## src/rtl/cp0_regfile_pkg.sv

```systemverilog
// ---------------------------------------------------------------------------
// cp0_defs
// Shared definitions for the CP0 register file: register numbers, the bit
// positions of the Status and Cause fields, and the ExcCode values that the
// commit stage records on an exception.
// ---------------------------------------------------------------------------
package cp0_defs;

    // CP0 register numbers (all at select 0)
    localparam logic [4:0] CP0_BADVADDR = 5'd8;
    localparam logic [4:0] CP0_COUNT    = 5'd9;
    localparam logic [4:0] CP0_COMPARE  = 5'd11;
    localparam logic [4:0] CP0_STATUS   = 5'd12;
    localparam logic [4:0] CP0_CAUSE    = 5'd13;
    localparam logic [4:0] CP0_EPC      = 5'd14;
    localparam logic [4:0] CP0_PRID     = 5'd15;
    localparam logic [4:0] CP0_CONFIG   = 5'd16;

    // Status field positions
    localparam int STATUS_IE     = 0;
    localparam int STATUS_EXL    = 1;
    localparam int STATUS_IM_LO  = 8;
    localparam int STATUS_IM_HI  = 15;
    localparam int STATUS_BEV    = 22;

    // Cause field positions
    localparam int CAUSE_EXC_LO  = 2;
    localparam int CAUSE_EXC_HI  = 6;
    localparam int CAUSE_IP_LO   = 8;
    localparam int CAUSE_IP_HI   = 15;
    localparam int CAUSE_TI      = 30;
    localparam int CAUSE_BD      = 31;

    // Exception codes written into Cause.ExcCode
    typedef enum logic [4:0] {
        EXC_INT  = 5'd0,
        EXC_ADEL = 5'd4,
        EXC_ADES = 5'd5,
        EXC_SYS  = 5'd8,
        EXC_BP   = 5'd9,
        EXC_RI   = 5'd10,
        EXC_OV   = 5'd12
    } exc_code_e;

endpackage

```

## src/rtl/cp0_regfile_timer.sv

```systemverilog
// ---------------------------------------------------------------------------
// cp0_timer
// Count/Compare timer. Count advances once every two clocks, paced by an
// internal tick toggle. TI is raised on the edge where Count's next value
// equals Compare and stays set until Compare is written.
//
// Ports:
//   clk, rst      clock, asynchronous active-high reset
//   count_we      load Count from wdata (also restarts the tick phase)
//   compare_we    load Compare from wdata (also clears TI)
//   wdata         write data for both registers
//   count_o       current Count
//   compare_o     current Compare
//   ti_o          timer interrupt flag
// ---------------------------------------------------------------------------
module cp0_timer (
    input  logic        clk,
    input  logic        rst,
    input  logic        count_we,
    input  logic        compare_we,
    input  logic [31:0] wdata,
    output logic [31:0] count_o,
    output logic [31:0] compare_o,
    output logic        ti_o
);

    logic [31:0] count_q, count_d;
    logic [31:0] compare_q, compare_d;
    logic        tick_q, tick_d;
    logic        ti_q, ti_d;

    always_comb begin
        count_d   = count_q;
        tick_d    = ~tick_q;
        compare_d = compare_q;
        ti_d      = ti_q;

        if (count_we) begin
            count_d = wdata;
            tick_d  = 1'b0;
        end else if (tick_q) begin
            count_d = count_q + 32'd1;
        end

        // The match is taken against the value Count is about to hold, so a
        // hold cycle that sits on Compare keeps matching; a Compare write wins.
        if (compare_we) begin
            compare_d = wdata;
            ti_d      = 1'b0;
        end else if (count_d == compare_q) begin
            ti_d = 1'b1;
        end
    end

    always_ff @(posedge clk or posedge rst) begin
        if (rst) begin
            count_q   <= 32'd0;
            compare_q <= 32'd0;
            tick_q    <= 1'b0;
            ti_q      <= 1'b0;
        end else begin
            count_q   <= count_d;
            compare_q <= compare_d;
            tick_q    <= tick_d;
            ti_q      <= ti_d;
        end
    end

    assign count_o   = count_q;
    assign compare_o = compare_q;
    assign ti_o      = ti_q;

endmodule

```

## src/rtl/cp0_regfile.sv

```systemverilog
// ---------------------------------------------------------------------------
// cp0_regfile
// Coprocessor-0 register file answering MFC0/MTC0 from the execute stage,
// recording exceptions and ERET from commit, and producing the masked
// interrupt request.
//
// Ports:
//   clk, rst                 clock, asynchronous active-high reset
//   addr, sel                CP0 register number and select
//   writeData, writeEn       MTC0 data and strobe
//   readData                 MFC0 data (combinational, no side effects)
//   exc_valid, exc_code      exception committed and its ExcCode
//   exc_pc, exc_bd           faulting PC and delay-slot flag
//   exc_badva_we, exc_badva  BadVAddr update for address errors
//   eret                     ERET committed
//   hw_int                   level-sensitive external interrupt lines
//   status_o, cause_o, epc_o current register values
//   int_req                  interrupt pending and enabled
// ---------------------------------------------------------------------------
module cp0_regfile
    import cp0_defs::*;
#(
    parameter logic [31:0] PRID_VAL   = 32'h0001_8000,
    parameter logic [31:0] CONFIG_VAL = 32'h8000_0000
) (
    input  logic        clk,
    input  logic        rst,
    input  logic [4:0]  addr,
    input  logic [2:0]  sel,
    input  logic [31:0] writeData,
    input  logic        writeEn,
    output logic [31:0] readData,
    input  logic        exc_valid,
    input  logic [4:0]  exc_code,
    input  logic [31:0] exc_pc,
    input  logic        exc_bd,
    input  logic        exc_badva_we,
    input  logic [31:0] exc_badva,
    input  logic        eret,
    input  logic [5:0]  hw_int,
    output logic [31:0] status_o,
    output logic [31:0] cause_o,
    output logic [31:0] epc_o,
    output logic        int_req
);

    logic [7:0]  im_q, im_d;
    logic        exl_q, exl_d;
    logic        ie_q, ie_d;
    logic [1:0]  ip_sw_q, ip_sw_d;
    logic [5:0]  ip_hw_q, ip_hw_d;
    logic        bd_q, bd_d;
    logic [4:0]  exc_code_q, exc_code_d;
    logic [31:0] epc_q, epc_d;
    logic [31:0] badva_q, badva_d;

    logic [31:0] count;
    logic [31:0] compare;
    logic        ti;

    logic mtc0;
    logic wr_status, wr_cause, wr_epc, wr_count, wr_compare;

    assign mtc0       = writeEn && (sel == 3'd0);
    assign wr_status  = mtc0 && (addr == CP0_STATUS);
    assign wr_cause   = mtc0 && (addr == CP0_CAUSE);
    assign wr_epc     = mtc0 && (addr == CP0_EPC);
    assign wr_count   = mtc0 && (addr == CP0_COUNT);
    assign wr_compare = mtc0 && (addr == CP0_COMPARE);

    cp0_timer u_timer (
        .clk        (clk),
        .rst        (rst),
        .count_we   (wr_count),
        .compare_we (wr_compare),
        .wdata      (writeData),
        .count_o    (count),
        .compare_o  (compare),
        .ti_o       (ti)
    );

    // Status is owned by an exception or ERET in the cycle one commits, so a
    // colliding MTC0 Status is dropped whole; likewise an exception owns EPC.
    // Cause.IP[1:0] has no competing writer and always takes the MTC0.
    always_comb begin
        im_d       = im_q;
        exl_d      = exl_q;
        ie_d       = ie_q;
        ip_sw_d    = ip_sw_q;
        ip_hw_d    = {hw_int[5] | ti, hw_int[4:0]};
        bd_d       = bd_q;
        exc_code_d = exc_code_q;
        epc_d      = epc_q;
        badva_d    = badva_q;

        if (wr_status && !exc_valid && !eret) begin
            im_d  = writeData[STATUS_IM_HI:STATUS_IM_LO];
            exl_d = writeData[STATUS_EXL];
            ie_d  = writeData[STATUS_IE];
        end
        if (wr_cause) begin
            ip_sw_d = writeData[CAUSE_IP_LO+1:CAUSE_IP_LO];
        end
        if (wr_epc && !exc_valid) begin
            epc_d = writeData;
        end

        if (eret) begin
            exl_d = 1'b0;
        end

        // A nested exception (EXL already set) keeps the original return PC.
        if (exc_valid) begin
            exc_code_d = exc_code;
            exl_d      = 1'b1;
            if (!exl_q) begin
                epc_d = exc_bd ? (exc_pc - 32'd4) : exc_pc;
                bd_d  = exc_bd;
            end
            if (exc_badva_we) begin
                badva_d = exc_badva;
            end
        end
    end

    always_ff @(posedge clk or posedge rst) begin
        if (rst) begin
            im_q       <= 8'd0;
            exl_q      <= 1'b0;
            ie_q       <= 1'b0;
            ip_sw_q    <= 2'd0;
            ip_hw_q    <= 6'd0;
            bd_q       <= 1'b0;
            exc_code_q <= 5'd0;
            epc_q      <= 32'd0;
            badva_q    <= 32'd0;
        end else begin
            im_q       <= im_d;
            exl_q      <= exl_d;
            ie_q       <= ie_d;
            ip_sw_q    <= ip_sw_d;
            ip_hw_q    <= ip_hw_d;
            bd_q       <= bd_d;
            exc_code_q <= exc_code_d;
            epc_q      <= epc_d;
            badva_q    <= badva_d;
        end
    end

    // BEV is hardwired to 1.
    assign status_o = {9'd0, 1'b1, 6'd0, im_q, 6'd0, exl_q, ie_q};
    assign cause_o  = {bd_q, ti, 14'd0, ip_hw_q, ip_sw_q, 1'b0, exc_code_q, 2'd0};
    assign epc_o    = epc_q;

    assign int_req = ie_q & ~exl_q & (|({ip_hw_q, ip_sw_q} & im_q));

    always_comb begin
        readData = 32'd0;
        if (sel == 3'd0) begin
            case (addr)
                CP0_BADVADDR: readData = badva_q;
                CP0_COUNT:    readData = count;
                CP0_COMPARE:  readData = compare;
                CP0_STATUS:   readData = status_o;
                CP0_CAUSE:    readData = cause_o;
                CP0_EPC:      readData = epc_q;
                CP0_PRID:     readData = PRID_VAL;
                CP0_CONFIG:   readData = CONFIG_VAL;
                default:      readData = 32'd0;
            endcase
        end
    end

endmodule

```

## config.mk

```make
export PLATFORM = asap7
export DESIGN_NAME = cp0_regfile
export DESIGN_NICKNAME = d
export VERILOG_FILES = /design/src/rtl/cp0_regfile_pkg.sv /design/src/rtl/cp0_regfile_timer.sv /design/src/rtl/cp0_regfile.sv
export SDC_FILE = /design/constraint.sdc
export NUM_CORES = 1
export LEC_CHECK = 0
export BUFFER_PORTS_ARGS = -buffer_cell BUFx2_ASAP7_75t_R
export CELL_PAD_IN_SITES_DETAIL_PLACEMENT = 0
export CELL_PAD_IN_SITES_GLOBAL_PLACEMENT = 1
export CORE_MARGIN = 1
export CORE_UTILIZATION = 40
export CORNER = BC
export CTS_CLUSTER_DIAMETER = 25
export CTS_CLUSTER_SIZE = 16
export DETAILED_ROUTE_END_ITERATION = 8
export GPL_ROUTABILITY_DRIVEN = 0
export GPL_TIMING_DRIVEN = 0
export PLACE_DENSITY = 0.81
export SYNTH_ARGS = -nofsm -noshare
export SYNTH_HDL_FRONTEND = slang
export SYNTH_SLANG_ARGS = --single-unit
```

## constraint.sdc

```tcl
# times in ps, capacitances in fF
create_clock -name clk -period 370 [get_ports clk]
set_clock_uncertainty 5 [all_clocks]
set_input_delay 37 -clock clk [delete_from_list [all_inputs] [get_ports clk]]
set_output_delay 37 -clock clk [all_outputs]
set_load 1 [all_outputs]
```

==> results of run 1 <==
==> stage by stage <==
step	area (um^2)	setup TNS, ps	total power [mW]
CTS	199	0	1.86
global route	201	0	1.91
detailed placement	179	0	1.24
global placement	179	-8481	1.25
floorplan	159	0	1.10
finish	201	0	1.87
==> power groups by stage <==
stage | registers (mW) | logic (mW) | clock network (mW)
final | 0.712 | 0.582 | 0.571
after global routing | 0.716 | 0.604 | 0.594
after CTS | 0.711 | 0.573 | 0.574
after detailed placement | 0.723 | 0.518 | 0
after global placement | 0.734 | 0.513 | 0
after floorplan | 0.708 | 0.396 | 0
==> layout make-up <==
class | count | area [um^2]
plain buffers | 120 | 8.98
clock buffers | 19 | 3.62
clock inverters | 13 | 1.15
fillers | 1987 | 171
inverters | 87 | 3.83
multi-input cells | 718 | 79.7
flip-flops and latches | 154 | 58.4
well taps | 142 | 4.14
tie cells | 193 | 8.44
repair buffers | 440 | 32.6
==> layer usage <==
metal  vias up  GRT usage, %
M3        1287          24.8
M2        7498          29.2
M1        4912             -
M7           -             0
M4         199          5.71
M6           0             0
M5           4          3.87
==> worst max path at each step <==
stage                             startpoint  cells past startpoint           end
after floorplan                          rst                      1    badva_q[0]
after global placement                   rst                      2     epc_o[23]
after detailed placement  u_timer.count_o[2]                      9  u_timer.ti_o
after CTS                 u_timer.count_o[2]                      9  u_timer.ti_o
after global routing      u_timer.count_o[2]                      9  u_timer.ti_o
final                     u_timer.count_o[2]                      9  u_timer.ti_o
==> worst max-delay path: cells and delay by family, from the launching register on <==
family,cells,cell delay [ps]
flops,1,58
buf+inv,1,19
simple gates,6,200
compound gates,2,37
==> sequential cells by signal, summed over array words and instances (netlist names), 2 cells and up <==
register / flops
u_timer.compare_o: 32
im_q: 8
badva_q: 32
exc_code_q: 5
ip_hw_q: 6
u_timer.count_o: 32
ip_sw_q: 2
epc_o: 32
==> kinds of logic (layout without fill, tap and decap cells) <==
| logic type | count (synthesis) | count (layout) | share of synthesized area [%] |
|---|---|---|---|
| other | 2 | 193 | 0.0580 |
| XOR/XNOR | 49 | 49 | 5.22 |
| flip-flops | 154 | 154 | 38.7 |
| AO/OA/AOI/OAI | 329 | 329 | 26.5 |
| buffers and inverters | 207 | 679 | 8.47 |
| AND/OR/NAND/NOR | 340 | 340 | 21.1 |
==> timing repair <==
item / 4_1_cts / 5_1_grt
hold buffers: 210 / 19
endpoints found under the hold margin: 190 / 25
setup buffers: 0 / 0
==> placed cells by master (no fill, tap or decap), types with 18 or more instances in the layout <==
cell	instances
TIEHIx1	155
AND3x1	26
AOI21x1	32
OR3x1	50
OR4x1	29
OA211x2	44
OAI21x1	18
INVx1	86
NOR2x1	34
BUFx2	555
TIELOx1	38
AO21x1	25
OA21x2	114
XOR2x2	34
DFFASRHQNx1	154
OR2x2	23
NAND2x1	128
OA22x2	21
OA222x2	29
==> flow_summary.yaml, run 1 <==
synthesis:
  synth_cell_type_count: 48
  ys_warn_count: 1
  ys_seq_area_share_pct: 38.7
  synthFlopType: "DFFASRHQNx1"
  syn_inst: 1081
  synth_seq_cells: 154
  yosysMostFrequentCell: "DFFASRHQNx1"
  synthTopCellsByCount: "DFFASRHQNx1, NAND2x1, BUFx2"
  syn_avg_cell_area_um2: 0.140
  synth_area_leader_cell: "DFFASRHQNx1"
  yosysTopAreaCellShare_pct: 38.7
  syn_area_um2: 151
  yosys-top-cells-area: "DFFASRHQNx1, OA21x2, NAND2x1, BUFx2, XOR2x2"
  ys_async_sr_fraction_pct: 100
timing:
  timing.final.hold_violations: 0
  report.final.slew_viol_count: 0
  fin_ws_ps: 27.2
  holdWs_ps: 2.70
  fmax_mhz: 2920
  post-route-period-util_pct: 92.7
  tightest_slew_ps: 154
  setup_violations: 0
  grt_setup_unrepaired: "false"
  fin_crit_ps: 343
  relSlewSlack_pct: 51.9
detailed_routing:
  wl_per_cell_um: 2.65
  num_vias: 13900
  route.m3.wl_um: 2310
  drtAntennaViolNets: 0
  drc: 0
  firstDrtPassIters: 4
  highest_layer: "M6"
  drt-m2-wl_um: 1690
  vias_per_cell: 7.37
  wl_um: 5000
  routed-wl-m4_um: 797
  drt_iter0_drc: 349
cts:
  cts_tree: "done"
  clockBufferDepth: 2
  clkSinkCount: 154
  clk_latency_ps: 67
  clkTransAtPathRegs_ps: 15
  h-tree-depth: 4
  cts_buffers: 17
  cts-root-buf: "BUFx4"
  post_cts_resize_count: 0
global_route:
  grt_pass1_vias: 12300
  grt_pass1_wl_um: 7190
  overflow: 0
  grt_max_degree: 55
  grt_usage_pct: 12.9
critical_path:
  r2r_slack_ps: 27
  critPathCaptureType: "flip-flop"
  arrival_ps: 388
  cpMaxStageDelayCell: "DFFASRHQNx1"
  max_stage_delay_ps: 58
  r2r_start: "u_timer.count_o[2]"
  path_cells: "OR5x2 > OR4x2 > BUFx6f > OAI21x1 > OR2x2 > AND5x2 > AND5x2 > AND5x1 > AO32x2"
  r2r_cells: 9
  cp.required_ps: 415
  critical_path_class: "flip-flop to flip-flop"
  worstPathMaxFanout: 10
  timing.rr.end: "u_timer.ti_o"
  cp_common_cell: "AND5x2"
  cp-start-kind: "flip-flop"
floorplanning:
  start_util_pct: 40.6
  dieArea_um2: 459
  row_count: 71
  io_pins: 251
  dieWidth_um: 21.4
  die_h_um: 21.4
  core_um2: 372
power_and_ir_drop:
  powerDensity_nw_per_um2: 9290
  p_sw_uw: 623
  swShare_pct: 33.4
  peakVddDrop_mv: 4.16
  seq_power_share_pct: 38.2
  p_leak_nw: 116
  power.share.clock_pct: 30.6
  comb_power_share_pct: 31.2
  cell_internal_pwr_mw: 1.24
cells_and_area:
  final_net_count: 1853
  drive_gt1_share_pct: 52.0
  area_growth_pct: 33.0
  instances_no_fill: 1886
  diodes: 0
  final_util_pct: 54.0
placement:
  dp.cells: 1625
  dp_slack_ps: 37.8
  port_buffers: 209
  dp_hpwl_um: 3830
job:
  cap_violations: 0
outcome:
  status: "finished, final reports clean"
worst_hold_path:
  whs_path_depth: 3
  whs_endpoint: "u_timer.count_o[21]"
  worstHoldStart: "writeData[21]"
  min_path_type: "primary input to flip-flop"
No activity file was read; power rests on OpenSTA's default activity.
==> inputs of run 2 (changes only) <==
CORE_UTILIZATION = 45   (was 40)
PLACE_DENSITY = 0.89   (was 0.81)
SKIP_CTS_REPAIR_TIMING = 1   (was unset)
==> run 2 against run 1 <==
Against the previous run: cell area decreased by 0.60%; critical endpoint unchanged; largest power group unchanged; clock power is 2% higher; register-to-register slack gained 3 ps; utilization increased by 6.4 points; count of clock-buffer cells in the layout fell by 1; worst setup slack improved by 2.9 ps; wire length shrank 4.5%; highest routed layer unchanged; first-iteration DRC count rose by 6.0%.
==> flow_summary.yaml, run 2 (synthesized netlist as in run 1, its figures left out) <==
detailed_routing:
  drt_iter0_drc: 370
  num_vias: 13800
  firstDrtPassIters: 4
  drtAntennaViolNets: 0
  wl_um: 4770
  drc: 0
  vias_per_cell: 7.47
  wl_per_cell_um: 2.58
floorplanning:
  dieArea_um2: 413
  io_pins: 251
  dieWidth_um: 20.3
  core_um2: 330
  row_count: 67
  die_h_um: 20.3
  start_util_pct: 45.7
power_and_ir_drop:
  finalPower_mw: 1.87
  p_leak_nw: 115
  peakVddDrop_mv: 3.76
  powerDensity_nw_per_um2: 9360
timing:
  relSlewSlack_pct: 67.7
  fin_ws_ps: 30.0
  timing.final.hold_violations: 0
  fin_crit_ps: 340
  fmax_mhz: 2940
  post-route-period-util_pct: 91.9
  setup_violations: 0
  report.final.slew_viol_count: 0
  finalSetupTns_ps: 0
  tightest_slew_ps: 103
  grt_setup_unrepaired: "false"
cells_and_area:
  fillers: 1745
  final_net_count: 1826
  drive_gt1_share_pct: 51.3
  final_cell_mix: "BUFx2, TIEHIx1, DFFASRHQNx1"
  fin_area_um2: 200
  final_common_cell: "BUFx2"
  diodes: 0
  area_growth_pct: 32.2
  final_util_pct: 60.4
job:
  cap_violations: 0
critical_path:
  arrival_ps: 385
  worstPathMaxFanout: 10
  critPathCaptureType: "flip-flop"
  critical_path_class: "flip-flop to flip-flop"
  cp-start-kind: "flip-flop"
  cp.required_ps: 415
  r2r_cells: 9
cts:
  clkTransAtPathRegs_ps: 14
  clockBufferDepth: 2
  h-tree-depth: 4
  cts-root-buf: "BUFx4"
  clk_latency_ps: 66
  cts_buffers: 17
  clkSinkCount: 154
  cts_tree: "done"
global_route:
  grt_usage_pct: 13.2
  grt_max_degree: 53
  overflow: 0
  grt_pass1_vias: 11500
  grt_pass1_wl_um: 6650
placement:
  port_buffers: 209
  place_area_um2: 179
  dp_slack_ps: 37.3
  dp_hpwl_um: 3670
outcome:
  status: "finished, final reports clean"
worst_hold_path:
  min_path_type: "primary input to flip-flop"
  whs_path_depth: 3
==> run 2: cell count changes in the layout (fill, tap and decap cells not counted) <==
cell,previous run,this run
BUFx2,555,526
INVx4,4,6
BUFx16f,2,3
CKINVDCx5p33,0,3
INVx3,5,2
INVx5,5,4
==> run 2: worst max-delay path, cell delays in order, from the launching register on <==
cell         delay [ps]
DFFASRHQNx1          58
OR5x2                53
OR4x2                39
BUFx6f               19
OAI21x1              17
OR2x2                19
AND5x2               28
AND5x2               30
AND5x1               32
AO32x2               21
==> run 2: path summary, 6_finish.rpt <==
| kind | start | to | slack, ps |
|---|---|---|---|
| max | u_timer.count_o[2] | u_timer.ti_o | 30 |
| min | writeData[17] | u_timer.compare_o[17] | 1 |
| max reg2reg | u_timer.count_o[2] | u_timer.ti_o | 30 |
| min reg2reg | epc_o[5] | epc_o[5] | 42 |
| max in group asynchronous | rst | u_timer.count_o[26] | 283 |
| min in group asynchronous | rst | badva_q[12] | 8 |
==> run 2: where the power goes <==
group | internal, mW | total, mW | switching [mW]
logic | 0.317 | 0.572 | 0.255
registers | 0.625 | 0.711 | 0.0855
clock network | 0.294 | 0.584 | 0.290
total | 1.24 | 1.87 | 0.630
==> run 2: area by class of cell <==
type                            instances  area [um^2]  share of cell area (%)
Inverter                               87         3.83                    1.92
Multi-Input combinational cell        718         79.7                    39.9
Tap cell                              134         3.91                    1.96
Clock buffer                           18         3.54                    1.78
Clock inverter                         14         1.97                   0.986
Timing Repair Buffer                  413         30.9                    15.5
Sequential cell                       154         58.4                    29.3
Tie cell                              193         8.44                    4.23
Buffer                                120         8.98                    4.50
==> run 2: per-layer routing <==
| metal | GRT usage [%] | up-vias | wire [um] |
|---|---|---|---|
| M1 | - | 4858 | - |
| M6 | 0 | 0 | 4 |
| M4 | 6.25 | 196 | 857 |
| M3 | 25.0 | 1404 | 2230 |
| M5 | 3.83 | 6 | 175 |
| M7 | 0 | - | 0 |
| M2 | 30.3 | 7370 | 1510 |
==> run 2: metrics by stage <==
stage,std cells,hold WS [ps]
floorplan,1272,22.0
global placement,1615,33.2
detailed placement,1618,33.2
CTS,1650,-35.9
global route,1851,-0.101
finish,1851,1.20
